--- src/rtl/uart_pkg.sv ---
// -----------------------------------------------------------------------------
// uart_pkg
//   Shared types for the UART receive controller slice.
//   - rx_ctrl_state_e : sequencer states of uart_rx_ctrl
//   - rx_entry_t      : one receive FIFO entry {perr, data}
//   - rts_hyst()      : next value of a hysteresis flow-control output
// -----------------------------------------------------------------------------
package uart_pkg;

    typedef enum logic [1:0] {
        IDLE    = 2'd0,
        CAPTURE = 2'd1,
        ACK     = 2'd2
    } rx_ctrl_state_e;

    typedef struct packed {
        logic       perr;
        logic [7:0] data;
    } rx_entry_t;

    // Raise wins over lower; with neither condition the output keeps its value,
    // which is what gives the RTS line its hysteresis band.
    function automatic logic rts_hyst(input logic cur, input logic go_high, input logic go_low);
        logic res;
        if (go_high) begin
            res = 1'b1;
        end else if (go_low) begin
            res = 1'b0;
        end else begin
            res = cur;
        end
        return res;
    endfunction

endpackage

--- src/rtl/uart_sync_fifo.sv ---
// -----------------------------------------------------------------------------
// uart_sync_fifo
//   Single-clock FIFO with a separate occupancy counter.
//   Ports:
//     clk, reset_n      clock, asynchronous active-low reset
//     wr_en, wr_data    push request and entry
//     rd_en             pop request (ignored when empty)
//     flush             synchronous clear; discards a same-cycle push/pop
//     rd_data           head entry, all-zero when empty
//     empty, full       occupancy flags
//     level             occupied entries, 0..DEPTH
//   A push while full is accepted only if a pop happens in the same cycle.
// -----------------------------------------------------------------------------
module uart_sync_fifo
    import uart_pkg::*;
#(
    parameter int  DEPTH = 8,
    parameter type T     = rx_entry_t
) (
    input  logic                     clk,
    input  logic                     reset_n,
    input  logic                     wr_en,
    input  T                         wr_data,
    input  logic                     rd_en,
    input  logic                     flush,
    output T                         rd_data,
    output logic                     empty,
    output logic                     full,
    output logic [$clog2(DEPTH):0]   level
);

    localparam int AW = $clog2(DEPTH);
    localparam logic [AW-1:0] PTR_ONE  = AW'(1);
    localparam logic [AW:0]   LVL_ONE  = (AW + 1)'(1);
    localparam logic [AW:0]   LVL_FULL = (AW + 1)'(DEPTH);

    logic [AW-1:0] wr_ptr_q, wr_ptr_d;
    logic [AW-1:0] rd_ptr_q, rd_ptr_d;
    logic [AW:0]   level_q, level_d;
    T              mem_q [DEPTH];
    logic          rd_ok_s;
    logic          wr_ok_s;

    assign empty = (level_q == '0);
    assign full  = (level_q == LVL_FULL);
    assign level = level_q;

    // Accepted push/pop and next pointer/level values.
    always_comb begin
        rd_ok_s  = rd_en & ~empty;
        wr_ok_s  = wr_en & (~full | rd_ok_s);
        wr_ptr_d = wr_ptr_q;
        rd_ptr_d = rd_ptr_q;
        level_d  = level_q;
        if (flush) begin
            wr_ptr_d = '0;
            rd_ptr_d = '0;
            level_d  = '0;
        end else begin
            if (wr_ok_s) begin
                wr_ptr_d = wr_ptr_q + PTR_ONE;
            end else begin
                wr_ptr_d = wr_ptr_q;
            end
            if (rd_ok_s) begin
                rd_ptr_d = rd_ptr_q + PTR_ONE;
            end else begin
                rd_ptr_d = rd_ptr_q;
            end
            case ({wr_ok_s, rd_ok_s})
                2'b10:   level_d = level_q + LVL_ONE;
                2'b01:   level_d = level_q - LVL_ONE;
                default: level_d = level_q;
            endcase
        end
    end

    // Head entry; reads as zero when nothing is stored.
    always_comb begin
        if (empty) begin
            rd_data = '0;
        end else begin
            rd_data = mem_q[rd_ptr_q];
        end
    end

    // Pointer and level registers.
    always_ff @(posedge clk or negedge reset_n) begin
        if (!reset_n) begin
            wr_ptr_q <= '0;
            rd_ptr_q <= '0;
            level_q  <= '0;
        end else begin
            wr_ptr_q <= wr_ptr_d;
            rd_ptr_q <= rd_ptr_d;
            level_q  <= level_d;
        end
    end

    // Storage array; a flushed push never lands.
    always_ff @(posedge clk or negedge reset_n) begin
        if (!reset_n) begin
            for (int i = 0; i < DEPTH; i++) begin
                mem_q[i] <= '0;
            end
        end else if (wr_ok_s && !flush) begin
            mem_q[wr_ptr_q] <= wr_data;
        end
    end

endmodule

--- src/rtl/uart_rx_ctrl.sv ---
// -----------------------------------------------------------------------------
// uart_rx_ctrl
//   Sequencer and receive buffer between uart_rx and the APB register file.
//   Ports:
//     clk, reset_n                 clock, asynchronous active-low reset
//     rx_enable                    receiver enabled
//     rx_done/rx_data/parity_error frame handshake from uart_rx
//     host_read_data               one-cycle acknowledge back to uart_rx
//     rd_en, rd_data               RX data register read strobe / FIFO head
//     flush                        synchronous FIFO clear
//     fifo_empty/full/level        FIFO status
//     overrun_err, parity_err      sticky error flags, cleared by err_clr
//     irq_en, irq                  interrupt enable / registered interrupt
//     rts_n_out                    flow control, 0 = ready to receive
//   Sequence: rx_done rising edge (while enabled) -> CAPTURE (store or drop)
//   -> ACK (host_read_data high) -> IDLE.
// -----------------------------------------------------------------------------
module uart_rx_ctrl
    import uart_pkg::*;
#(
    parameter int DEPTH         = 8,
    parameter int RTS_THRESHOLD = 6
) (
    input  logic                    clk,
    input  logic                    reset_n,
    input  logic                    rx_enable,
    input  logic                    rx_done,
    input  logic [7:0]              rx_data,
    input  logic                    parity_error,
    output logic                    host_read_data,
    input  logic                    rd_en,
    output logic [7:0]              rd_data,
    input  logic                    flush,
    output logic                    fifo_empty,
    output logic                    fifo_full,
    output logic [$clog2(DEPTH):0]  fifo_level,
    output logic                    overrun_err,
    output logic                    parity_err,
    input  logic                    err_clr,
    input  logic                    irq_en,
    output logic                    irq,
    input  logic                    rts_n_out_unused_tie = 1'b0,
    output logic                    rts_n_out
);

    localparam int LW = $clog2(DEPTH) + 1;
    localparam logic [LW-1:0] RTS_HI = LW'(RTS_THRESHOLD);
    localparam logic [LW-1:0] RTS_LO = LW'(RTS_THRESHOLD - 2);

    rx_ctrl_state_e state_q, state_d;
    logic           rx_done_q, rx_done_d;
    logic           overrun_q, overrun_d;
    logic           parity_q, parity_d;
    logic           irq_q, irq_d;
    logic           rts_n_q, rts_n_d;

    logic           rx_rise_s;
    logic           capture_s;
    logic           fifo_wr_s;
    logic           drop_s;
    logic           perr_store_s;
    rx_entry_t      wr_entry_s;
    rx_entry_t      head_s;
    logic           unused_head_perr_s;
    logic           unused_tie_s;

    assign rx_rise_s  = rx_done & ~rx_done_q;
    assign capture_s  = (state_q == CAPTURE);
    // A full FIFO still accepts the frame when the host pops in the same cycle.
    assign fifo_wr_s  = capture_s & (~fifo_full | rd_en);
    assign drop_s     = capture_s & fifo_full & ~rd_en;
    // A flushed write is discarded, so it cannot mark a parity error either.
    assign perr_store_s = fifo_wr_s & ~flush & parity_error;
    assign wr_entry_s = '{perr: parity_error, data: rx_data};

    uart_sync_fifo #(
        .DEPTH (DEPTH),
        .T     (rx_entry_t)
    ) u_fifo (
        .clk     (clk),
        .reset_n (reset_n),
        .wr_en   (fifo_wr_s),
        .wr_data (wr_entry_s),
        .rd_en   (rd_en),
        .flush   (flush),
        .rd_data (head_s),
        .empty   (fifo_empty),
        .full    (fifo_full),
        .level   (fifo_level)
    );

    assign rd_data            = head_s.data;
    assign unused_head_perr_s = head_s.perr;
    assign unused_tie_s       = rts_n_out_unused_tie;

    assign host_read_data = (state_q == ACK);
    assign overrun_err    = overrun_q;
    assign parity_err     = parity_q;
    assign irq            = irq_q;
    assign rts_n_out      = rts_n_q;

    // Next-state logic for the capture/acknowledge sequencer.
    always_comb begin
        state_d = state_q;
        case (state_q)
            IDLE: begin
                if (rx_rise_s && rx_enable) begin
                    state_d = CAPTURE;
                end else begin
                    state_d = IDLE;
                end
            end
            CAPTURE: state_d = ACK;
            ACK:     state_d = IDLE;
            default: state_d = IDLE;
        endcase
    end

    // Edge history, sticky flags (set beats clear), irq and RTS hysteresis.
    always_comb begin
        rx_done_d = rx_done;
        overrun_d = overrun_q;
        parity_d  = parity_q;
        if (drop_s) begin
            overrun_d = 1'b1;
        end else if (err_clr) begin
            overrun_d = 1'b0;
        end else begin
            overrun_d = overrun_q;
        end
        if (perr_store_s) begin
            parity_d = 1'b1;
        end else if (err_clr) begin
            parity_d = 1'b0;
        end else begin
            parity_d = parity_q;
        end
        irq_d   = irq_en & (~fifo_empty | overrun_q | parity_q);
        rts_n_d = rts_hyst(rts_n_q,
                           (fifo_level >= RTS_HI) | ~rx_enable,
                           (fifo_level <= RTS_LO) & rx_enable);
    end

    // Controller state registers.
    always_ff @(posedge clk or negedge reset_n) begin
        if (!reset_n) begin
            state_q   <= IDLE;
            rx_done_q <= 1'b0;
            overrun_q <= 1'b0;
            parity_q  <= 1'b0;
            irq_q     <= 1'b0;
            rts_n_q   <= 1'b0;
        end else begin
            state_q   <= state_d;
            rx_done_q <= rx_done_d;
            overrun_q <= overrun_d;
            parity_q  <= parity_d;
            irq_q     <= irq_d;
            rts_n_q   <= rts_n_d;
        end
    end

endmodule

--- config.mk ---
export PLATFORM = asap7
export DESIGN_NAME = uart_rx_ctrl
export DESIGN_NICKNAME = d
export VERILOG_FILES = /design/src/rtl/uart_pkg.sv /design/src/rtl/uart_sync_fifo.sv /design/src/rtl/uart_rx_ctrl.sv
export SDC_FILE = /design/constraint.sdc
export NUM_CORES = 1
export LEC_CHECK = 0
export BUFFER_PORTS_ARGS = -buffer_cell BUFx2_ASAP7_75t_R
export CAP_MARGIN = 10
export CORE_ASPECT_RATIO = 0.6
export CORE_MARGIN = 1.5
export CORE_UTILIZATION = 60
export CORNER = WC
export CTS_CLUSTER_SIZE = 12
export DETAILED_ROUTE_END_ITERATION = 8
export HOLD_SLACK_MARGIN = 6.0
export PLACE_DENSITY_LB_ADDON = 0.3
export SLEW_MARGIN = 30
export SYNTH_ARGS = -nofsm -noshare
export SYNTH_HDL_FRONTEND = slang
export SYNTH_HIERARCHICAL = 1
export SYNTH_MINIMUM_KEEP_SIZE = 0
export SYNTH_SLANG_ARGS = --single-unit
--- constraint.sdc ---
# times in ps, capacitances in fF
create_clock -name clk -period 1730 [get_ports clk]
set_input_delay 86.5 -clock clk [delete_from_list [all_inputs] [get_ports clk]]
set_output_delay 86.5 -clock clk [all_outputs]
set_load 2 [all_outputs]
==> results list, run 1 <==
- Outcome: completed
* Crit Reg-Reg Endpoint: u_fifo/mem_q[31]
- Type of destination of the critical path: primary output
- In this run the horizontal extent of the chip is 16.4 um.
- M4 routed wirelength: 187 um
- Worst min-delay path endpoint: irq
- The setup path with the least slack is of type reg2out.
* Hold Crit Class: in2reg
- By instance count, the cell type seen most on the critical path is BUFx12f_ASAP7_75t_R.
- Final Hold Violating Endpoints: 0
* Area growth from synthesis to layout: 13.0%
- Hold path cells: 2
- Counting every sink on the clock net gives 81.
* Number of instances in the synthesized netlist: 449
- Cell area after placement: 71.0 um2
- For this run, the total global-route usage over all layers was measured as 0.0860.
- The detailed router placed 4,473 vias in this run.
- In the post-route analysis, the smallest setup slack over all paths is 1006 ps.
- Weighted congestion reported at the end of routability-driven placement: 0.534
- Achievable clock frequency: 1380 MHz
* Required time of the worst setup path: 1644 ps
* TritonCTS clock tree: built
* DRT iter0 DRCs: 83
* Number of buffers inserted during clock tree synthesis: 9
- Total die area: 181 um2
* Number of placed cells counting well taps: 607
- Via density per instance: 7.13
- Final-report setup violation count: 0
- Detail Route Antenna Nets: 0
* Total negative setup slack: 0 ps
* Worst setup slack after placement: 1093 ps
- In this run the deepest clock path goes through 2 buffers.
- Across the routed clock network, the largest skew measured is 5.34 ps.
- The wire-length estimate of the detail-placed layout is 918 um.
- The finished cells cover 73.2 um2.
* Router iterations before antenna repair: 4
- R2R depth: 10
- In this run the standard cell core region covers 105 um2.
- Crit path time final: 724 ps
- Maximum capacitance violations: 0
- For this design, the slowest cell found on the critical path is DFFASRHQNx1_ASAP7_75t_R.
- Initial Utilization: 0.617
* Unrepaired setup endpoints after global routing: false
- For this run, the number of Yosys warnings is 33.
* Pin count of the biggest net entering global routing: 34
- Wire segments on M3 add up to 607 um in the final route.
- In this run the tightest slew margin relative to its limit is 0.352.
* Core Rows: 29
- In this run the power density over the cells is 1620 mW/mm2.
- 37 I/O pins were placed.
* Leakage power of the design: 787 nW
- Global-route wire length before repair: 2010 um
- Pwr Total: 0.119 mW
- After detailed routing, the average wire length per cell comes to 2.01 um.
- The total overflow left after global routing is 0.
* Hold wc startpoint: irq_en
* Max-slew violation count: 0
- In the finished design, the share of the clock period the worst path needs comes to 0.418.
* Worst R2R Setup Slack: 1077 ps
- Across the VDD grid, the largest voltage drop is 0.538 mV.
- At the worst endpoint, the arrival time is 637 ps.
- Cell at the root of the clock tree: BUFx4_ASAP7_75t_R
* Port Buffers: 35
- A synthesized cell averages 0.144 um2.
* H-tree lvl count: 3
* Drt total wl: 1260 um
- From bottom edge to top edge, the die measures 11.0 um.
- Worst R2R Start: u_fifo/level[2]
- After the last flow step, the layout net total stands at 584.
* Startpoint types: register
- After synthesis the cells add up to 64.7 um2.
* DRC Markers: 0
- Worst-margin pin slew: 207 ps
* CTS clock-pin slew for the worst setup and hold paths: 35 ps
- Total routed wire length on the M2 layer: 422 um
- Of all nets on the critical path, the largest fanout is 23.
- Fraction of final layout cells with drive strength greater than 1: 0.276
- Final design utilization: 0.698
- Filler-free cell count of the finished design: 627
* Final hold slack: 13.6 ps
* Worst-path cell chain: BUFx3, BUFx12f, BUFx12f, NAND2x1, OA211x2, OR3x1, AND3x1, BUFx2
* Latest clock arrival within the worst-skew pair: 91 ps
- Critical Path Max Stage Delay: 171 ps
* Number of inserted diodes: 0
- The number of global-route vias before repair is 4,018.
-- registers in the layout, summed over array words and instances (netlist names) --
| name | count |
|---|---|
| state_q | 2 |
| overrun_err | 1 |
| u_fifo/rd_ptr_q | 3 |
| u_fifo/wr_ptr_q | 3 |
| u_fifo/level | 4 |
| u_fifo/mem_q | 64 |
| parity_err | 1 |
| rx_done_q | 1 |
| irq | 1 |
| rts_n_out | 1 |
-- layout make-up --
class	instances	area (um2)
clock inverter	2	0.146
clock buffer	13	1.44
fill	537	31.7
sequential	81	30.7
multi-input combinational	277	27.3
inverter	55	2.48
timing repair buffer	60	5.85
tap	58	1.69
tie	81	3.54
-- where the power goes --
group / internal [mW] / switching [mW] / leakage (nW)
sequential: 0.0412 / 0.00456 / 224
clock: 0.0120 / 0.0139 / 26.4
combinational: 0.0228 / 0.0236 / 536
total: 0.0759 / 0.0420 / 787
-- critical path: cells and delay by family, from the launching register on --
kind / cells / cell delay (ps)
flops: 1 / 171
buf+inv: 4 / 207
compound gates: 1 / 56
simple gates: 3 / 94
-- routing by layer --
metal | track usage | part of all wire | up-vias
M3 | 0.169 | 0.48 | 381
M5 | 0.0193 | 0.032 | 2
M4 | 0.0329 | 0.15 | 63
M6 | 0 | 0 | 0
M2 | 0.200 | 0.34 | 2407
M1 | - | - | 1620
M7 | 0 | 0 | -
-- how the worst max path moves through the flow --
stage	start	cells past startpoint	slack, ps	endpoint
finish	u_fifo/rd_ptr_q[0]	8	1006	rd_data[4]
global route	u_fifo/rd_ptr_q[0]	8	997	rd_data[4]
CTS	u_fifo/rd_ptr_q[0]	8	1020	rd_data[4]
detailed placement	u_fifo/level[2]	10	1093	u_fifo/mem_q[31]
global placement	u_fifo/level[2]	9	1077	u_fifo/mem_q[30]
floorplan	u_fifo/level[2]	12	1142	u_fifo/mem_q[15]
-- timing repair --
| action | in CTS | in global routing |
|---|---|---|
| gates resized for setup | 0 | 0 |
| endpoints found under the hold margin | 2 | 0 |
| endpoints found under the setup margin | 0 | 0 |
| setup buffers | 0 | 0 |
| hold buffers | 3 | 0 |
-- cell usage in the layout, fill, tap and decap left out, types with 8 or more instances in the layout --
cell type / count
OR3x1_ASAP7_75t_R: 20
NOR2x1_ASAP7_75t_R: 34
TIEHIx1_ASAP7_75t_R: 81
AND3x1_ASAP7_75t_R: 16
OA21x2_ASAP7_75t_R: 27
OAI21x1_ASAP7_75t_R: 10
BUFx3_ASAP7_75t_R: 8
BUFx4_ASAP7_75t_R: 9
NAND2x1_ASAP7_75t_R: 68
BUFx2_ASAP7_75t_R: 41
DFFASRHQNx1_ASAP7_75t_R: 81
AO21x1_ASAP7_75t_R: 36
INVx1_ASAP7_75t_R: 52
OA211x2_ASAP7_75t_R: 35
Power figures use the tool's default switching activity.
==> inputs of run 2 (changes only) <==
--- a/config.mk
+++ b/config.mk
@@ -9,7 +9,7 @@
 export CAP_MARGIN = 10
 export CORE_ASPECT_RATIO = 0.6
 export CORE_MARGIN = 1.5
-export CORE_UTILIZATION = 60
+export CORE_UTILIZATION = 55
 export CORNER = WC
 export CTS_CLUSTER_SIZE = 12
 export DETAILED_ROUTE_END_ITERATION = 8
==> constraint.sdc (replaced) <==
# times in ps, capacitances in fF
create_clock -name clk -period 579 [get_ports clk]
set_input_delay 28.95 -clock clk [delete_from_list [all_inputs] [get_ports clk]]
set_output_delay 28.95 -clock clk [all_outputs]
set_load 2 [all_outputs]
==> results list, run 2 (synthesis gave the netlist of run 1 again) <==
- The initial utilization of the core area, before any placement, comes to 0.571.
- The clock drives 81 sinks.
- Across all layers, the routed design uses 4,519 vias.
* Maximum vdd ir drop: 1.55 mV
- Final Net Count: 604
- Global routing finished with a remaining overflow of 0.
- Summing all non-filler instances in the final layout gives an area of 73.3 um2.
* Final Hold Violating Endpoints: 0
- The worst hold path passes through 3 cells.
* Worst-margin pin slew: 182 ps
* Max Fanout on Critical Path: 16
* Critical Setup Path Class: reg2reg
* Worst-path cell chain: AND3x4, AND2x2, INVx1, OA211x2, INVx2, AO31x2, OR5x1, BUFx3, NAND2x1, OA21x2
* Post-detailed-route wirelength per cell: 1.93 um
- Cell area after placement: 69.8 um2
- Hold Crit Class: in2reg
* Crit path time final: 559 ps
- For this run, the slowest stage of the critical path takes 103 ps.
- Once placement completed, the tool counted placed cells totaling 607.
* Total number of cells along the worst setup path: 10
* I/O pin count: 37
* Required time of the worst setup path: 641 ps
- Pin count of the biggest net entering global routing: 47
- Once detail routing completed, the nets flagged for antenna violations numbered 0.
* Max-slew violation count: 0
- Clock latency on the worst-skew pair, taken at its later pin, is 91 ps.
- The number of global-route vias before repair is 3,856.
* Number of flip-flops under the largest register name: 64
- The die is 11.4 um tall.
* Type of destination of the critical path: register
- The critical path ends at u_fifo/mem_q[10].
- Detailed routing placed a total of 176 um of wire on M4.
* Worst path setup slack after routing: 20.2 ps
* Startpoint types: register
* Data arrival, critical path: 621 ps
- Most frequent cells in the layout: 81 x DFFASRHQNx1_ASAP7_75t_R, 81 x TIEHIx1_ASAP7_75t_R, 72 x BUFx2_ASAP7_75t_R
- In the finished design, the share of the clock period the worst path needs comes to 0.965.
- Maximum capacitance violations: 0
- Outcome: completed
- From synthesis to final layout, the design area changed by 13.3%.
- Crit Reg-Reg Endpoint: u_fifo/mem_q[10]
* Fraction of final layout cells with drive strength greater than 1: 0.300
- After detailed routing, the number of vias per cell comes to 6.98.
- H-tree lvl count: 3
- The routed design has 1250 um of wire.
- Timing analysis after detailed placement gives a worst setup slack of 25.6 ps.
- TritonCTS built the clock tree.
- Worst R2R Start: u_fifo/level[1]
* Core Rows: 30
- Total routed wire length on the M2 layer: 447 um
- Final-layout fill cell count: 592
* Total die area: 194 um2
- The number of antenna diodes in the final layout is 0.
- Counting cells, the worst reg-to-reg path comes to 10.
- At the end of routability-driven placement, the weighted congestion stood at 0.530.
* DRT iter0 DRCs: 93
- The clock passes through at most 2 buffers.
* Leakage power of the design: 762 nW
* Router iterations before antenna repair: 4
- Final hold analysis gives a worst-case slack of 10.3 ps.
* Placeable core area: 113 um2
- DRC Markers: 0
- The critical path contains buffers and inverters numbering 3 combined.
* Filler-free cell count of the finished design: 647
* Achievable clock frequency: 1790 MHz
* Cell at the root of the clock tree: BUFx4_ASAP7_75t_R
* Final worst clock skew: 6.43 ps
- Headroom to the max-slew limit: 0.431
- For this run, the total global-route usage over all layers was measured as 0.0793.
* Sum of M3 wire segment lengths after detailed routing: 590 um
- The slowest stage of the critical path belongs to the cell DFFASRHQNx1_ASAP7_75t_R.
* Worst R2R Setup Slack: 20 ps
* Timing startpoint of the critical path: u_fifo/level[1]
* Global-route wire length before repair: 1980 um
* Power density over the cells: 4750 mW/mm2
* Number of buffers inserted during clock tree synthesis: 9
- After clock tree synthesis, the clock-pin slew on the worst setup and hold paths is 35 ps.
- At the end of the flow the core is filled with cells to 0.647.
- In this run the horizontal extent of the chip is 17.0 um.
* Pwr Total: 0.348 mW
- Total negative setup slack: 0 ps
- Setup repair after global routing left no endpoint under its margin.
* Count of buffers added by post-CTS timing repair for setup: 0
* Largest delay share family, worst path: simple AND/OR/NAND/NOR gates
* Post-DP HPWL: 845 um
- Counting flops per register, the top entry is u_fifo/mem_q.
* Port Buffers: 35
* Final-report setup violation count: 0
==> run 2: cell types whose count changed in the layout (fill, tap and decap cells not counted) <==
cell                 previous run  this run
BUFx4f_ASAP7_75t_R              2         0
BUFx5_ASAP7_75t_R               0         1
INVx3_ASAP7_75t_R               2         0
BUFx12f_ASAP7_75t_R             3         0
BUFx6f_ASAP7_75t_R              6         1
INVx2_ASAP7_75t_R               2         3
BUFx10_ASAP7_75t_R              3         1
INVx1_ASAP7_75t_R              52        51
BUFx2_ASAP7_75t_R              41        72
==> run 2: tightest hold or removal path: cells and delay by family <==
kind / cells / cell delay, ps
buffers and inverters: 2 / 61
AOI/OAI and AO/OA: 1 / 36
==> run 2: how the worst min path moves through the flow <==
stage	slack, ps	start	endpoint
floorplan	0.7	reset_n	irq
global placement	37	rx_done	rx_done_q
detailed placement	38	rx_done	rx_done_q
CTS	8	irq_en	irq
global route	6	irq_en	irq
finish	10	rx_data[4]	u_fifo/mem_q[58]
==> run 2: area by class of cell <==
cell class	instances	area (um2)	area share
Clock buffer	13	1.44	0.0197
Tie cell	81	3.54	0.0483
Inverter	55	2.49	0.0340
Tap cell	60	1.75	0.0239
Timing Repair Buffer	80	6.07	0.0827
Sequential cell	81	30.7	0.419
Multi-Input combinational cell	277	27.3	0.373
==> run 2: metal layers <==
metal	share of wire	vias up	global-route usage
M1	-	1658	-
M2	0.36	2474	0.199
M3	0.47	336	0.145
M4	0.14	49	0.0268
M5	0.029	2	0.0193
M6	0.00080	0	0
M7	0	-	0
==> run 2: power breakdown <==
group	leakage [nW]	switching, mW	internal [mW]	total (mW)
clock network	24.3	0.0396	0.0347	0.0743
registers	224	0.00798	0.123	0.131
logic	514	0.0758	0.0664	0.143
==> run 2: repair_timing <==
action,CTS,global route
endpoints found under the hold margin,117,2
hold buffers,25,2
setup endpoints to repair,0,4
==> inputs of run 3 (changes only) <==
--- a/config.mk
+++ b/config.mk
@@ -18,6 +18,4 @@
 export SLEW_MARGIN = 30
 export SYNTH_ARGS = -nofsm -noshare
 export SYNTH_HDL_FRONTEND = slang
-export SYNTH_HIERARCHICAL = 1
-export SYNTH_MINIMUM_KEEP_SIZE = 0
 export SYNTH_SLANG_ARGS = --single-unit
==> results list, run 3 <==
- Outcome: completed
- The H-tree was split into 3 levels.
- Adding up every negative setup slack in the final design gives 0 ps.
* Critical Setup Path Class: reg2out
* Latest clock arrival within the worst-skew pair: 94 ps
* Cell repeated most along the worst path: BUFx2_ASAP7_75t_R
* Die Y: 11.5 um
* Post-CTS Hold Fix Bufs: 26
- Fraction of final layout cells with drive strength greater than 1: 0.252
- 37 I/O pins were placed.
- Wires add up to 1430 um.
- The signal on the critical path passes through BUFx2, NAND2x1, OA211x2, OR3x1, AND3x1, BUFx2.
- Hold Crit Class: in2reg
* Design area: 75.9 um2
- Of the available clock period, the critical path in the final layout requires 0.934.
* Final hold slack: 11.9 ps
- Of the total power, combinational logic draws 0.476.
- At the pin with the least slew margin, the transition time is 194 ps.
- Of the post-synthesis cell area, the dominant cell type holds 0.462.
- Post-DP HPWL: 994 um
- Combinational family with the most area after synthesis: simple AND/OR/NAND/NOR gates
* Synthesized-area fraction occupied by adder cells: 0.00307
* Clk buf depth: 2
* Chip width: 17.2 um
* Final Net Count: 641
* Clock power frac: 0.234
* Startpoint types: register
- Final design utilization: 0.641
* Sinks on Clock Net: 81
- Critical Path Max Stage Delay: 110 ps
- DRT iter0 DRCs: 109
* Number of inserted diodes: 0
- Cell area after placement: 72.1 um2
- Global-route wire length before repair: 2230 um
* Syn_area_per_cell: 0.134 um2
- Unrepaired setup endpoints after global routing: false
- Global routing finished with a remaining overflow of 0.
- Simple-gate portion of the synthesized area: 0.227
- Along the worst path, the maximum fanout reaches 32.
* TritonCTS clock tree: built
* Leakage power of the design: 756 nW
- Filler-free cell count of the finished design: 688
- Required time of the worst setup path: 550 ps
- In the synthesized netlist the async set-or-reset flop fraction comes to 1.00.
- CTS clock-pin slew for the worst setup and hold paths: 37 ps
- Setup violations remaining at the end of the flow were counted as 0.
- In this run the standard cell core region covers 118 um2.
- Summing over every cut layer, the via total after detailed routing is 5,090.
- Number of buffers inserted during clock tree synthesis: 9
- In this run, synthesis produced a sequential element count of 81.
- The initial utilization of the core area, before any placement, comes to 0.561.
- Yosys warns: 1
* Top cells by area in the synthesized netlist: DFFASRHQNx1_ASAP7_75t_R 46%, AND3x1_ASAP7_75t_R 7.0%, AO21x1_ASAP7_75t_R 6.6%, OA211x2_ASAP7_75t_R 6.0%, INVx1_ASAP7_75t_R 5.7%
- Type of destination of the critical path: primary output
- GRT Overall Usage: 0.0864
- The first TritonRoute pass finished after 4 iterations.
* Achievable clock frequency: 1850 MHz
* Flop pwr share: 0.291
- Largest Register: u_fifo.mem_q
* Maximum capacitance violations: 0
- The number of placed instances, taps included, is 647.
* Top post-synthesis cells by count: 86 x INVx1_ASAP7_75t_R, 81 x DFFASRHQNx1_ASAP7_75t_R, 53 x AND3x1_ASAP7_75t_R
- Synthesis handed over a netlist of 497 instances.
* Post-detailed-route wirelength per cell: 2.07 um
- The register with the most flip-flops in the layout has 64 of them.
- Compound-gate portion of the synthesized area: 0.194
- The die covers 198 um2.
* Port Buffers: 35
- The biggest area contributor in the post-synthesis netlist is DFFASRHQNx1_ASAP7_75t_R.
- The detail route stage leaves a number of antenna-violating nets equal to 0.
- The clock arrives with 6.84 ps of skew.
- After detailed routing, the number of remaining DRC violations is 0.
* Yosys cell types: 32
- From synthesis to final layout, the design area changed by 14.2%.
- Most common library cell in the layout ignoring fill and taps: INVx1_ASAP7_75t_R
- Netlist area before placement: 66.5 um2
- The number of global-route vias before repair came to 4,352.
- Entering global routing, the biggest net connects 54 pins.
* Post-synth top flop: DFFASRHQNx1_ASAP7_75t_R
- Cell at the root of the clock tree: BUFx4_ASAP7_75t_R
- Core Rows: 31
- Max-slew violation count: 0
* Data arrival, critical path: 512 ps
- Portion of the post-synthesis area used by sequential elements: 0.462
- Weighted congestion reported at the end of routability-driven placement: 0.611
- Of the total power, the share spent switching nets is 0.401.
* Most common cell in the synthesized netlist: INVx1_ASAP7_75t_R
- Crit path max-delay cell type: BUFx2_ASAP7_75t_R
- Internal power: 0.215 mW
* Xor/xnor cell area share of the yosys netlist: 0.00483
- NetSw: 0.144 mW
* Crit path time final: 541 ps
* Most frequent cells in the layout: 86 x INVx1_ASAP7_75t_R, 81 x DFFASRHQNx1_ASAP7_75t_R, 81 x TIEHIx1_ASAP7_75t_R
- Power spread over the standard cell area amounts to 4740 mW/mm2.
* Via density per instance: 7.40
- Across the VDD grid, the largest voltage drop is 1.46 mV.
- Final Hold Violating Endpoints: 0
* Headroom to the max-slew limit: 0.394
- Count of buffers added by post-CTS timing repair for setup: 0
==> run 3: power by group through the flow <==
stage,clock network (mW),registers (mW),logic (mW)
2_1_floorplan,0,0.108,0.135
4_1_cts,0.0844,0.105,0.169
6_report,0.0841,0.105,0.171
3_3_place_gp,0,0.107,0.163
3_5_place_dp,0,0.107,0.166
5_1_grt,0.0876,0.105,0.178
==> run 3: path summary, 6_finish.rpt <==
check | cells past startpoint | startpoint | to | slack, ps
max | 6 | u_fifo.rd_ptr_q[0] | rd_data[1] | 38
min | 3 | rx_data[5] | u_fifo.mem_q[14] | 12
max reg2reg | 8 | u_fifo.level[3] | u_fifo.level[2] | 71
min reg2reg | 1 | rx_done_q | state_q[0] | 93
max in group asynchronous | 4 | reset_n | u_fifo.mem_q[58] | 507
min in group asynchronous | 4 | reset_n | u_fifo.mem_q[37] | 21
==> run 3: area by class of cell <==
class,instances,area [um2]
clock inverters,3,0.262
multi-input cells,288,28.5
tie cells,81,3.54
flip-flops and latches,81,30.7
well taps,62,1.81
clock buffers,12,1.50
fillers,605,42.6
inverters,87,3.88
repair buffers,74,5.66
==> run 3: stage by stage <==
stage	setup slack (ps)	total power [mW]
global route	23.4	0.371
global placement	98.6	0.270
floorplan	35.6	0.243
detailed placement	92.5	0.273
finish	38.0	0.360
CTS	44.3	0.358
==> run 3: kinds of logic after synthesis <==
logic type	Yosys count
simple gates	165
buf+inv	127
compound gates	120
flops	81
xor+xnor	2
fa+ha+maj	1
other cells	1
==> run 3: per-layer routing <==
metal,vias to the layer above,wire length (um),global-route usage
M1,1837,-,-
M2,2745,497,0.219
M3,457,658,0.161
M4,51,239,0.0261
M5,0,32,0.0164
M6,0,0,0
M7,-,0,0
==> run 3: critical path: cells and delay by family, from the launching register on <==
family | cells | cell delay [ps]
flops | 1 | 93
buf+inv | 2 | 144
simple gates | 3 | 110
compound gates | 1 | 67
